--- config.mk ---
export PLATFORM = ihp-sg13g2
export DESIGN_NAME = mult_result_accumulator_flat
export DESIGN_NICKNAME = d
export VERILOG_FILES = /design/src/rtl/mult_result_accumulator_if.sv /design/src/rtl/mult_result_accumulator.sv /design/src/flat_wrapper.sv
export SDC_FILE = /design/constraint.sdc
export NUM_CORES = 1
export LEC_CHECK = 0
export ABC_AREA = 1
export BUFFER_PORTS_ARGS = -buffer_cell sg13g2_buf_2
export CORE_MARGIN = 20
export CORE_UTILIZATION = 55
export CTS_BUF_LIST = sg13g2_buf_16
export DETAILED_ROUTE_END_ITERATION = 6
export PLACE_DENSITY = 0.78
export SKIP_LAST_GASP = 1
export SLEW_MARGIN = 20
export SYNTH_ARGS = -nofsm -noshare
export SYNTH_HDL_FRONTEND = slang
export SYNTH_SLANG_ARGS = --single-unit
--- constraint.sdc ---
create_clock -name clk -period 4.8 [get_ports clk]
set_clock_uncertainty 0.1 [all_clocks]
set_input_delay 0.48 -clock clk [delete_from_list [all_inputs] [get_ports clk]]
set_output_delay 0.48 -clock clk [all_outputs]
set_load 0.01 [all_outputs]
--- src/rtl/mult_result_accumulator_if.sv ---
`default_nettype none
// ============================================================================
// Module   : mult_result_accumulator_if
// Purpose  : Product input / window-total output bundle of the accumulator.
// Revision : 1.0 - initial release
// ============================================================================
interface mult_result_accumulator_if #(
    parameter int PROD_W = 18,
    parameter int ACC_W  = 32,
    parameter int CNT_W  = 5
);
    logic              clear;
    logic              prod_valid;
    logic [PROD_W-1:0] prod_data;
    logic              sum_valid;
    logic              sum_ready;
    logic [ACC_W-1:0]  sum_data;
    logic              sum_sat;
    logic              overrun;
    logic [CNT_W-1:0]  window_cnt;

    // Master is the multiplier/consumer side, slave is the accumulator.
    modport master (
        output clear, prod_valid, prod_data, sum_ready,
        input  sum_valid, sum_data, sum_sat, overrun, window_cnt
    );

    modport slave (
        input  clear, prod_valid, prod_data, sum_ready,
        output sum_valid, sum_data, sum_sat, overrun, window_cnt
    );
endinterface
`default_nettype wire

--- src/rtl/mult_result_accumulator.sv ---
`default_nettype none
// ============================================================================
// Module   : mult_result_accumulator
// Purpose  : Sums COUNT consecutive products into a saturating window total
//            and presents it on a single-entry valid/ready output register.
// Revision : 1.0 - initial release
// ============================================================================
module mult_result_accumulator #(
    parameter int PROD_W = 18,
    parameter int ACC_W  = 32,
    parameter int COUNT  = 16
) (
    input  wire logic                  clk,
    input  wire logic                  rst_n,
    mult_result_accumulator_if.slave   bus
);
    localparam int              CNT_W     = $clog2(COUNT + 1);
    localparam logic [ACC_W-1:0] C_ACC_MAX = '1;

    logic [ACC_W-1:0] r_acc;
    logic [CNT_W-1:0] r_cnt;
    logic             r_win_sat;
    logic             r_sum_valid;
    logic [ACC_W-1:0] r_sum_data;
    logic             r_sum_sat;
    logic             r_overrun;

    logic [ACC_W:0]   w_sum_wide;
    logic             w_carry;
    logic [ACC_W-1:0] w_next;
    logic             w_next_sat;
    logic             w_last;
    logic             w_accept;
    logic             w_slot_free;

    // One extra bit catches the carry that triggers saturation.
    assign w_sum_wide  = {1'b0, r_acc} + {{(ACC_W + 1 - PROD_W){1'b0}}, bus.prod_data};
    assign w_carry     = w_sum_wide[ACC_W];
    assign w_next      = w_carry ? C_ACC_MAX : w_sum_wide[ACC_W-1:0];
    assign w_next_sat  = r_win_sat | w_carry;

    assign w_accept    = r_sum_valid & bus.sum_ready;
    assign w_slot_free = ~r_sum_valid | bus.sum_ready;

    generate
        if (COUNT == 1) begin : g_single
            assign w_last = 1'b1;
        end else begin : g_multi
            localparam logic [CNT_W-1:0] C_LAST = CNT_W'(COUNT - 1);
            assign w_last = (r_cnt == C_LAST);
        end
    endgenerate

    always_ff @(posedge clk or negedge rst_n) begin
        if (!rst_n) begin
            r_acc       <= '0;
            r_cnt       <= '0;
            r_win_sat   <= 1'b0;
            r_sum_valid <= 1'b0;
            r_sum_data  <= '0;
            r_sum_sat   <= 1'b0;
            r_overrun   <= 1'b0;
        end else if (bus.clear) begin
            r_acc       <= '0;
            r_cnt       <= '0;
            r_win_sat   <= 1'b0;
            r_sum_valid <= 1'b0;
            r_sum_sat   <= 1'b0;
            r_overrun   <= 1'b0;
        end else begin
            if (w_accept) begin
                r_sum_valid <= 1'b0;
            end
            if (bus.prod_valid) begin
                if (w_last) begin
                    r_acc     <= '0;
                    r_cnt     <= '0;
                    r_win_sat <= 1'b0;
                    // A load on the accept edge overrides the clear above: no bubble.
                    if (w_slot_free) begin
                        r_sum_data  <= w_next;
                        r_sum_sat   <= w_next_sat;
                        r_sum_valid <= 1'b1;
                    end else begin
                        r_overrun   <= 1'b1;
                    end
                end else begin
                    r_acc     <= w_next;
                    r_cnt     <= r_cnt + CNT_W'(1);
                    r_win_sat <= w_next_sat;
                end
            end
        end
    end

    assign bus.sum_valid  = r_sum_valid;
    assign bus.sum_data   = r_sum_data;
    assign bus.sum_sat    = r_sum_sat;
    assign bus.overrun    = r_overrun;
    assign bus.window_cnt = r_cnt;
endmodule
`default_nettype wire
--- src/flat_wrapper.sv ---
// flat-port wrapper written by rule: the top's interface ports become plain ports
module mult_result_accumulator_flat 
#(
    parameter int PROD_W = 18,
    parameter int ACC_W  = 32,
    parameter int COUNT  = 16
)
  (clk, rst_n, bus_clear, bus_prod_valid, bus_prod_data, bus_sum_ready, bus_sum_valid, bus_sum_data, bus_sum_sat, bus_overrun, bus_window_cnt);
  mult_result_accumulator_if #(.PROD_W(PROD_W), .ACC_W(ACC_W)) bus_i ();
  input  wire logic clk;
  input  wire logic rst_n;
  input wire logic [$bits(bus_i.clear)-1:0] bus_clear;
  input wire logic [$bits(bus_i.prod_valid)-1:0] bus_prod_valid;
  input wire logic [$bits(bus_i.prod_data)-1:0] bus_prod_data;
  input wire logic [$bits(bus_i.sum_ready)-1:0] bus_sum_ready;
  output wire logic [$bits(bus_i.sum_valid)-1:0] bus_sum_valid;
  output wire logic [$bits(bus_i.sum_data)-1:0] bus_sum_data;
  output wire logic [$bits(bus_i.sum_sat)-1:0] bus_sum_sat;
  output wire logic [$bits(bus_i.overrun)-1:0] bus_overrun;
  output wire logic [$bits(bus_i.window_cnt)-1:0] bus_window_cnt;
  assign bus_i.clear = bus_clear;
  assign bus_i.prod_valid = bus_prod_valid;
  assign bus_i.prod_data = bus_prod_data;
  assign bus_i.sum_ready = bus_sum_ready;
  assign bus_sum_valid = bus_i.sum_valid;
  assign bus_sum_data = bus_i.sum_data;
  assign bus_sum_sat = bus_i.sum_sat;
  assign bus_overrun = bus_i.overrun;
  assign bus_window_cnt = bus_i.window_cnt;
  mult_result_accumulator #(.PROD_W(PROD_W), .ACC_W(ACC_W), .COUNT(COUNT)) u_core (.clk(clk), .rst_n(rst_n), .bus(bus_i));
endmodule
# Word-level counts from Yosys, hierarchy flattened
# Cells that the tools add are included.
[op_classes] n_reduce_logical=6 bitwise=5 add_sub_neg=2 muxes=23 n_eq_ne=2
[ops] operator="$mux 32" count=4
[ops] operator="$add 32x18->33" count=1
[ops] operator="$mux 1" count=16
[ops] operator="$mux 5" count=3
[ops] operator="$reduce_and 3->1" count=2
[ops] operator="$reduce_bool 2->1" count=3
[ops] operator="$add 5x1->5 const B" count=1
[ops] operator="$eq 5x4->1 const B" count=1
[ops] operator="$reduce_and 4->1" count=1
[ops] operator="$ne 2x2->1 const B" count=1
[ops] operator="$not 1->1" count=2
[ops] operator="$or 1x1->1" count=2
[ops] operator="$and 1x1->1" count=1
[word_totals] output_inout_bits=40 in_bits=23 regBits=73 wordCells=45

# Logic depth before layout (Yosys ltp)
# Gate-level depths: netlist (run 1).
[depth] ltp_word=6 ltp_mapped=28 ltp_nobuf=28

# Least setup slack after synthesis (run 1)
# OpenSTA, ideal clock, no wires.
[synth_path] path_type="input port to flip-flop" start="in bus_prod_data[0]" end="reg u_core.r_acc[20]" setup_ns=0.117 arrival_time_ns=2.264 cell_stages=28 n_path_buf=2 required_time_ns=4.583 slack_ns=2.318 cell_sequence="nand2_2 o21ai_1 nand2_1 nand2_2 nand2_2 nand2_2 nand2_2 nand2_2 nand2_2 nand2_2 nand3_1 nand2_2 nand3_1 nand2_2 nand2_2 nand2_2 nand2_2 nand2_2 nand2_2 a21oi_2 nand2_2 nor2_2 nand3_1 buf_4 buf_8 o21ai_1 nand2_1 nand2_1"
[synth_via] elab_chain_cells=5
[synth_lines] item="start: declaration" line_no="flat_wrapper.sv:14" rtl="input wire logic [$bits(bus_i.prod_data)-1:0] bus_prod_data;"
[synth_lines] item="$add 32x18->33" line_no="mult_result_accumulator.sv:37" rtl="assign w_sum_wide = {1'b0, r_acc} + {{(ACC_W + 1 - PROD_W){1'b0}}, bus.prod_data};"
[synth_lines] item="$mux 32" line_no="mult_result_accumulator.sv:39" rtl="assign w_next = w_carry ? C_ACC_MAX : w_sum_wide[ACC_W-1:0];"
[synth_lines] item="$mux 32" line_no="mult_result_accumulator.sv:75" rtl="if (w_last) begin"
[synth_lines] item="$mux 32" line_no="mult_result_accumulator.sv:74" rtl="if (bus.prod_valid) begin"
[synth_lines] item="$mux 32" line_no="mult_result_accumulator.sv:63" rtl="end else if (bus.clear) begin"
[synth_lines] item="end signal: assignment" line_no="mult_result_accumulator.sv:88" rtl="r_acc <= w_next;"
[synth_lines] item="end: declaration" line_no="mult_result_accumulator.sv:20" rtl="logic [ACC_W-1:0] r_acc;"
# Every way passes these cells. The select of a mux whose other input is x is not followed.
# A chain may end at the register's enable or synchronous reset.

# Final worst setup path (run 1)
[layout_path] start="in bus_prod_data[0]" end="reg u_core.r_acc[1]"
# The elaborated chain is that of the path after synthesis.

==> impl_metrics.tcl, run 1 <==
set metrics [dict create \
    end_kind "flop" \
    ioPinCount 63 \
    drc 0 \
    ys_seq_area_share_pct 49.08 \
    antennaDiodeCount 0 \
    cts_resized 0 \
    min_period_ns 3.160 \
    rows 29 \
    cp_common_cell "nand2_2" \
    portBuffers 62 \
    worstSetupStartpointType "input pin" \
    initial_core_util_pct 57.94 \
    holdWs_ns 0.1873 \
    critPathLaunch "bus_prod_data[0]" \
    holdCritStartpoint "u_core.bus.window_cnt[4]" \
    area_growth_pct 19.80 \
    cts-hold-fix-buffers 0 \
    powerDensity_nw_per_um2 199.5 \
    nNetsFinal 647 \
    drive_gt1_share_pct 15.58 \
    drv_fanout 1 \
    status "finished with violations" \
    syn_avg_cell_area_sq_um 13.80 \
    yosysWarnings 1 \
    htreeDepth 4 \
    syn_area_sq_um 7287 \
    cts_sinks 73 \
    synth_compound_gate_area_share_pct 10.01 \
    p_leak_uw 0.3005 \
    multi_input_area_sq_um 3157 \
    vias 3354 \
    synth-xor-area-share_pct 5.578 \
    vias_per_cell 5.332 \
    yosys_register_bits 73 \
    cp.required_ns 4.77 \
    finalSetupTns_ns 0 \
    ff2ff_path_depth 29 \
    arrival_ns 3.13 \
    tapCellCount 0 \
    antenna_found_initial 0 \
    wl_per_cell_um 20.71 \
    grt_use_total_pct 7.629 \
    synth_comb_area_leader "simple AND/OR/NAND/NOR gates" \
    first_pass_iters 4 \
    critPathKind "in2reg" \
    hold_viol 0 \
    synthFlopType "dfrbpq_1" \
    most-common-layout-cells "169 x nand2_1, 80 x inv_1, 73 x dfrbpq_1" \
    cap_viol_max_count 0 \
    hold-path-cell-count 2 \
    regArea_sq_um 3576 \
    final_common_cell "nand2_1" \
    wl_metal2_um 7101 \
    hpwl_um 10280 \
    dr_wl_metal3_um 5730 \
    dieHeight_um 155.1 \
    clockBufferDepth 2 \
    slowest_delay_ns 0.29 \
    crit_fanout 8 \
    wirelength_um 13030 \
    place_congestion 0.5215 \
    max_slew.worst_pin.slew_ns 0.3224 \
    cts-root-buf "buf_16" \
    violations "fanout limit" \
    crit_slowest_cell "nand3_1" \
    grt_max_degree 17 \
    clock_latency_ns 0.21 \
    setup_viol 0 \
    drt_iter0_drc 106 \
    grt_first_pass_wirelength_um 20740 \
    core_area_sq_um 12580 \
    postCtsSetupRepairBufs 0 \
    ir_worst_vdd_mv 2.978 \
    syn_inst 528 \
    fin_crit_sh_pct 65.82 \
    r2r-start "u_core.r_acc[0]" \
    slew_headroom_pct 87.14 \
    synth_simple_gate_area_share_pct 27.74 \
    numCtsBuffers 17 \
    fillCellCount 608 \
    clk_pin_slew_ns 0.02 \
    ys_types 24 \
    hold_path.class "reg2reg" \
    die_x_um 155.1 \
    grt_overflow 0 \
    first_global_vias 3516 \
    ant_nets 0 \
    muxShareOfSynthArea_pct 0 \
    die_area_sq_um 24060 \
    drv_slew 0 \
    rsz0062_at_grt "no" \
    synth_fp_nets 551 \
    cts_tree "built" \
    fmax_mhz 316.5 \
    route.metal4.wl_um 197 \
]
-- cells in the mapped netlist, types with 3 or more instances --
| cell | number | area (sq um) |
|---|---|---|
| dfrbpq_1 | 73 | 3576 |
| nand2_2 | 16 | 174.2 |
| nor2_1 | 32 | 232.2 |
| buf_1 | 13 | 94.35 |
| a21oi_1 | 21 | 190.5 |
| and2_1 | 3 | 27.22 |
| xnor2_1 | 14 | 203.2 |
| xor2_1 | 14 | 203.2 |
| nand2_1 | 169 | 1227 |
| nor3_1 | 8 | 72.58 |
| nand3_1 | 10 | 90.72 |
| inv_1 | 73 | 397.4 |
| nand2b_1 | 15 | 136.1 |
| o21ai_1 | 55 | 499.0 |
-- state kept, by name, summed over array words and instances (netlist names) --
register / flops
u_core.bus.sum_data: 32
u_core.r_acc: 32
u_core.bus.window_cnt: 5
u_core.bus.overrun: 1
u_core.bus.sum_sat: 1
u_core.bus.sum_valid: 1
u_core.r_win_sat: 1
-- final timing paths --
check,slack (ns),end
min in group asynchronous,0.39,u_core.bus.sum_data[26]
max in group asynchronous,3.41,u_core.bus.sum_data[9]
max reg2reg,1.75,u_core.r_acc[1]
max,1.64,u_core.r_acc[1]
min,0.19,u_core.bus.window_cnt[4]
min reg2reg,0.19,u_core.bus.window_cnt[4]
-- critical path: cells and delay by family --
family	cells	cell delay (ns)
buffers and inverters	4	0.58
and+or+nand+nor	23	1.75
AOI/OAI and AO/OA	3	0.33
-- per-stage QoR --
step           setup WS (ns)  util [%]  total power (uW)  instance area [sq um]  cells
2_1_floorplan          2.318         -             976.2                   7287    528
3_3_place_gp           1.635     62.98              1023                   7920    605
3_5_place_dp           1.466     62.98              1027                   7920    605
4_1_cts                1.673     69.41              1752                   8729    629
5_1_grt                1.353     69.41              1795                   8729    629
6_report               1.640     69.41              1742                   8729    629
-- kinds of logic after synthesis --
kind of cell	count (synthesis)
XOR/XNOR	28
buffers and inverters	89
flip-flops	73
AO/OA/AOI/OAI	79
AND/OR/NAND/NOR	259
-- where the power goes --
part           internal, uW  switching [uW]
Combinational          64.5            94.9
Sequential              849            13.3
Clock                   514             205
Total                  1430             313
-- layout make-up --
| cell class | count | area share, % |
|---|---|---|
| clock buffers | 17 | 8.834 |
| clock inverters | 7 | 0.4365 |
| repair buffers | 93 | 9.042 |
| flip-flops and latches | 73 | 40.97 |
| inverters | 73 | 4.552 |
| multi-input cells | 366 | 36.17 |
-- layer usage --
layer / up-vias / share of wire, % / track usage [%]
Metal2: 1434 / 55 / 19.44
Metal3: 36 / 44 / 11.99
Metal4: 0 / 1.5 / 0
Metal5: - / 0 / 0
Metal1: 1884 / - / -
Note: power is estimated with default switching activity, not from simulation.
==> inputs of run 2 (changes only) <==
--- a/config.mk
+++ b/config.mk
@@ -5,13 +5,13 @@
 export SDC_FILE = /design/constraint.sdc
 export NUM_CORES = 1
 export LEC_CHECK = 0
-export ABC_AREA = 1
+export ABC_AREA = 0
 export BUFFER_PORTS_ARGS = -buffer_cell sg13g2_buf_2
 export CORE_MARGIN = 20
 export CORE_UTILIZATION = 55
 export CTS_BUF_LIST = sg13g2_buf_16
 export DETAILED_ROUTE_END_ITERATION = 6
-export PLACE_DENSITY = 0.78
+export PLACE_DENSITY = 0.76
 export SKIP_LAST_GASP = 1
 export SLEW_MARGIN = 20
 export SYNTH_ARGS = -nofsm -noshare
==> constraint.sdc (replaced) <==
create_clock -name clk -period 3.1 [get_ports clk]
set_clock_uncertainty 0.1 [all_clocks]
set_input_delay 0.31 -clock clk [delete_from_list [all_inputs] [get_ports clk]]
set_output_delay 0.31 -clock clk [all_outputs]
set_load 0.01 [all_outputs]
==> run 2 against run 1 <==
Against the previous run:
- the flow still finishes with violations (fanout limit)
- worst setup slack got worse by 0.91 ns
- total power is 54% higher
- sequential share of layout area fell by 4.4 points
- hold slack worse by 0.0085 ns
- clock power grew 56%
- routed wire length is 29% higher
- critical path depth shrank 19
- critical endpoint is now u_core.bus.sum_data[22]
- largest cell class is now multi-input gates
- largest power group unchanged
==> impl_metrics.tcl, run 2 <==
set metrics [dict create \
    grt_first_pass_wirelength_um 27760 \
    area_growth_pct 13.46 \
    initial_core_util_pct 57.16 \
    wirelength_um 16850 \
    grt_use_total_pct 8.771 \
    cts_tree "built" \
    violations "fanout limit" \
    antenna_found_initial 0 \
    synth_area_leader_cell "dfrbpq_1" \
    slowest_delay_ns 0.24 \
    tapCellCount 0 \
    syn_avg_cell_area_sq_um 14.24 \
    yosysMostFrequentCell "o21ai_1" \
    regArea_sq_um 3576 \
    drv_fanout 1 \
    fillCellCount 765 \
    setup_viol 0 \
    drv_slew 0 \
    drive_gt1_share_pct 11.88 \
    cts_sinks 73 \
    core_area_sq_um 15100 \
    p_leak_uw 0.3941 \
    ant_nets 0 \
    grt_overflow 0 \
    fin_cells 690 \
    finalSetupTns_ns 0 \
    end_kind "flop" \
    crit_slowest_cell "a221oi_1" \
    first_pass_iters 4 \
    hold_path.class "reg2reg" \
    crit_fanout 8 \
    most-common-layout-cells "90 x o21ai_1, 73 x dfrbpq_1, 64 x buf_2" \
    path_cells "a22oi_1 > nand4_1 > nand4_1 > nand3_1 > a221oi_1 > buf_1 > o21ai_1 > and4_1 > nor2_1 > buf_1 > a22oi_1" \
    multi_input_area_sq_um 4177 \
    powerDensity_nw_per_um2 274.4 \
    slew_headroom_pct 82.64 \
    dpl-instance-area_sq_um 8981 \
    grt_max_degree 17 \
    final_common_cell "o21ai_1" \
    rsz0062_at_grt "no" \
    hpwl_um 12950 \
    max_slew.worst_pin.slew_ns 0.4354 \
    cts-root-buf "buf_16" \
    ir_worst_vdd_mv 5.781 \
    cap_viol_max_count 0 \
    clk_pin_slew_ns 0.02 \
    placed_cells 666 \
    synth_top_cell_area_share_pct 41.45 \
    critPathKind "reg2reg" \
    synthFlopType "dfrbpq_1" \
    drt_iter0_drc 228 \
    die_x_um 165.3 \
    fin_crit_sh_pct 76.59 \
    drc 0 \
    htreeDepth 4 \
    cts-hold-fix-buffers 0 \
    ioPinCount 63 \
    syn_area_sq_um 8629 \
    ys_seq_area_share_pct 41.45 \
    portBuffers 62 \
    vias 4508 \
    synth_area_leaders "dfrbpq_1 41%, o21ai_1 9.5%, a21oi_1 5.9%" \
    nNetsFinal 708 \
    postCtsSetupRepairBufs 0 \
    place_congestion 0.5088 \
    arrival_ns 2.35 \
    hold_viol 0 \
    worstSetupStartpointType "flop" \
    cts_resized 0 \
    fmax_mhz 421.2 \
    fin_area_sq_um 9791 \
    synth_common_cells "90 x o21ai_1, 73 x dfrbpq_1, 56 x a21oi_1, 55 x inv_1, 48 x nor2_1" \
    wl_per_cell_um 24.42 \
    antennaDiodeCount 0 \
    status "finished with violations" \
    min_period_ns 2.374 \
    syn_inst 606 \
    synth_fp_nets 629 \
    vias_per_cell 6.533 \
    ys_types 30 \
    rows 32 \
    cp.required_ns 3.08 \
    clockBufferDepth 2 \
    yosysWarnings 1 \
    numCtsBuffers 17 \
    first_global_vias 4426 \
    clock_latency_ns 0.22 \
    dieHeight_um 165.3 \
    die_area_sq_um 27310 \
    yosys_register_bits 73 \
]
run 2: per-stage QoR:
stage / setup slack (ns) / total power [uW] / hold slack, ns / util [%]
final: 0.7256 / 2686 / 0.1789 / 64.86
after CTS: 0.7398 / 2695 / 0.1848 / 64.86
after detailed placement: 0.6021 / 1572 / 0.1778 / 59.50
after floorplan: 1.224 / 1518 / 0.1620 / -
after global placement: 0.6718 / 1560 / 0.1731 / 59.50
after global routing: 0.4563 / 2772 / 0.1997 / 64.86
run 2: final cells by class:
class | count | share of cell area, %
multi-input cells | 426 | 42.66
repair buffers | 112 | 9.489
inverters | 55 | 3.058
flip-flops and latches | 73 | 36.53
clock inverters | 7 | 0.3892
clock buffers | 17 | 7.876
run 2: logic make-up (layout without fill, tap and decap cells):
| group | after synthesis | after routing | synth area share (%) |
|---|---|---|---|
| AO/OA/AOI/OAI | 185 | 185 | 20.77 |
| buffers and inverters | 107 | 191 | 10.16 |
| multiplexers | 3 | 3 | 0.6308 |
| AND/OR/NAND/NOR | 195 | 195 | 19.77 |
| flip-flops | 73 | 73 | 41.45 |
| XOR/XNOR | 43 | 43 | 7.234 |
run 2: path summary, 6_finish.rpt:
path | end | from | slack [ns] | cells past startpoint
max | u_core.bus.sum_data[22] | u_core.r_acc[3] | 0.73 | 11
min | u_core.bus.sum_data[29] | u_core.bus.sum_data[29] | 0.18 | 2
max reg2reg | u_core.bus.sum_data[22] | u_core.r_acc[3] | 0.73 | 11
min reg2reg | u_core.bus.sum_data[29] | u_core.bus.sum_data[29] | 0.18 | 2
max in group asynchronous | u_core.r_acc[6] | rst_n | 1.83 | 5
min in group asynchronous | u_core.bus.sum_data[21] | rst_n | 0.24 | 1
run 2: where the power goes:
part | switching, uW | internal, uW
clock | 319 | 796
sequential | 28.4 | 1270
combinational | 164 | 106
total | 511 | 2170
run 2: metal layers:
| metal | GRT usage (%) | share of wire, % | wire length (um) | vias up |
|---|---|---|---|---|
| Metal1 | - | - | - | 2279 |
| Metal2 | 22.18 | 51 | 8578 | 2079 |
| Metal3 | 13.77 | 45 | 7507 | 145 |
| Metal4 | 0.08413 | 4.2 | 710 | 5 |
| Metal5 | 0 | 0.30 | 50 | - |
run 2: critical path, delay by kind of cell (launching register included):
kind	cells	cell delay, ns
AO/OA/AOI/OAI	4	0.58
AND/OR/NAND/NOR	5	0.85
buffers and inverters	2	0.47
flip-flops	1	0.23
==> inputs of run 3 (changes only) <==
--- a/config.mk
+++ b/config.mk
@@ -5,13 +5,13 @@
 export SDC_FILE = /design/constraint.sdc
 export NUM_CORES = 1
 export LEC_CHECK = 0
-export ABC_AREA = 0
+export ABC_AREA = 1
 export BUFFER_PORTS_ARGS = -buffer_cell sg13g2_buf_2
 export CORE_MARGIN = 20
 export CORE_UTILIZATION = 55
 export CTS_BUF_LIST = sg13g2_buf_16
 export DETAILED_ROUTE_END_ITERATION = 6
-export PLACE_DENSITY = 0.76
+export PLACE_DENSITY = 0.78
 export SKIP_LAST_GASP = 1
 export SLEW_MARGIN = 20
 export SYNTH_ARGS = -nofsm -noshare
==> constraint.sdc (replaced) <==
create_clock -name clk -period 2.4 [get_ports clk]
set_clock_uncertainty 0.1 [all_clocks]
set_input_delay 0.24 -clock clk [delete_from_list [all_inputs] [get_ports clk]]
set_output_delay 0.24 -clock clk [all_outputs]
set_load 0.01 [all_outputs]
==> run 3 against run 2 <==
Against the previous run:
- core utilization grew 9.2 points
- via count shrank 17%
- the flow finishes with violations (fanout limit, setup timing)
- design area shrank 4.8%
- global-route usage shrank 0.78 points
- sequential power grew 33%
- combinational power grew 42%
- highest routed layer is now Metal4
- critical path depth grew 17
- sequential share of layout area grew 1.9 points
- critical path type unchanged
- total power grew 33%
- clock power grew 29%
- non-clock buffer count grew 12
- clock-buffer cell count is the same
==> impl_metrics.tcl, run 3 (synthesis gave the netlist of run 1 again) <==
set metrics [dict create \
    tapCellCount 0 \
    core_area_sq_um 12580 \
    critPathKind "reg2reg" \
    vias 3749 \
    multi_input_area_sq_um 3378 \
    clk_pin_slew_ns 0.02 \
    p_leak_uw 0.2755 \
    fin_crit_sh_pct 103.0 \
    drv_fanout 1 \
    nNetsFinal 678 \
    initial_core_util_pct 57.94 \
    grt_use_total_pct 7.996 \
    ir_worst_vdd_mv 6.346 \
    htreeDepth 4 \
    portBuffers 62 \
    fillCellCount 559 \
    rsz0062_at_grt "yes" \
    crit_buf_inv 2 \
    worstSetupStartpointType "flop" \
    wl_per_cell_um 22.15 \
    utilization_pct 74.10 \
    first_global_vias 3635 \
    grt_overflow 0 \
    drt_iter0_drc 273 \
    status "finished with violations" \
    ant_nets 0 \
    grt_first_pass_wirelength_um 21790 \
    hold_path.class "in2async" \
    ioPinCount 63 \
    setup_ws_ns -0.07082 \
    slew_headroom_pct 74.69 \
    antenna_found_initial 0 \
    crit_family "simple AND/OR/NAND/NOR gates" \
    die_x_um 155.1 \
    cts_tree "built" \
    cp.required_ns 2.38 \
    rows 29 \
    max_slew.worst_pin.slew_ns 0.6346 \
    first_pass_iters 4 \
    placed_cells 615 \
    cts-hold-fix-buffers 0 \
    clockBufferDepth 2 \
    cap_viol_max_count 0 \
    cp_common_cell "nand2_2" \
    drv_slew 0 \
    clock_latency_ns 0.23 \
    fmax_mhz 404.7 \
    arrival_ns 2.45 \
    most-common-layout-cells "115 x nand2_1, 80 x inv_1, 74 x buf_2" \
    wirelength_um 14620 \
    min_period_ns 2.471 \
    place_congestion 0.5210 \
    drive_gt1_share_pct 26.97 \
    vias_per_cell 5.680 \
    hpwl_um 10360 \
    crit_fanout 6 \
    grt_max_degree 17 \
    regArea_sq_um 3580 \
    die_area_sq_um 24060 \
    cts-root-buf "buf_16" \
    crit_slowest_cell "dfrbpq_2" \
    numCtsBuffers 17 \
    end_kind "flop" \
    fin_cells 660 \
    dieHeight_um 155.1 \
    hold_viol 0 \
    final_common_cell "nand2_1" \
    antennaDiodeCount 0 \
    cts_sinks 73 \
    slowest_delay_ns 0.21 \
    area_growth_pct 27.89 \
    drc 0 \
    violations "fanout limit, setup timing" \
    setup_viol 42 \
    powerDensity_nw_per_um2 382.1 \
]
-- run 3: cell types whose count changed in the layout (fill, tap and decap cells not counted), moves of 23 or more --
cell,change
nand2_1,+80
and2_1,-24
nor2_1,-23
nand2_2,+70
a21oi_1,-35
o21ai_1,-35
-- run 3: power by group --
part | internal [uW] | switching [uW] | total (uW)
sequential | 1700 | 27.6 | 1730
combinational | 157 | 226 | 383
clock | 1030 | 422 | 1450
total | 2880 | 676 | 3560
-- run 3: area by class of cell --
class | count | share of cell area, %
timing repair buffer | 124 | 12.38
clock buffer | 17 | 8.275
inverter | 73 | 4.264
clock inverter | 7 | 0.4089
sequential | 73 | 38.42
multi-input combinational | 366 | 36.25
-- run 3: path summary, 6_finish.rpt --
check                      cells after the start  slack [ns]                       end                    start
max                                           28       -0.07   u_core.bus.sum_data[14]          u_core.r_acc[1]
min                                            1        0.14          u_core.r_acc[18]                    rst_n
max reg2reg                                   28       -0.07   u_core.bus.sum_data[14]          u_core.r_acc[1]
min reg2reg                                    2        0.19   u_core.bus.sum_data[27]  u_core.bus.sum_data[27]
max in group asynchronous                      4        1.38    u_core.bus.sum_data[4]                    rst_n
min in group clk                               3        0.14  u_core.bus.window_cnt[0]           bus_prod_valid
-- run 3: worst register-to-register path, delay by kind of cell (launching register included) --
kind            cells  stage delay, ns
flops               1            0.21
simple gates       23            1.55
compound gates      3            0.27
buf+inv             2            0.23
-- run 3: repair_timing --
action,CTS,global route
gates resized for setup,2,75
pin swaps,1,13
setup buffers,6,17
endpoints found under the hold margin,0,0
setup endpoints to repair,17,66
-- run 3: through the flow --
stage,hold slack (ns),setup slack [ns],power [uW],TNS [ns],area [sq um]
after floorplan,0.1808,0.1584,1952,0,7287
after global placement,0.1692,-0.04385,2047,-0.1870,8020
after detailed placement,0.1857,-0.1474,2058,-3.353,8020
after CTS,0.1392,0.001293,3515,0,8881
after global routing,0.07983,-0.3093,3668,-13.50,9319
final,0.1364,-0.07082,3561,-0.8796,9319
-- run 3: routing by layer --
layer	GRT usage, %	wire [um]	up-vias
Metal2	20.66	8050	1706
Metal4	0	475	0
Metal1	-	-	1948
Metal5	0	0	-
Metal3	12.35	6090	95
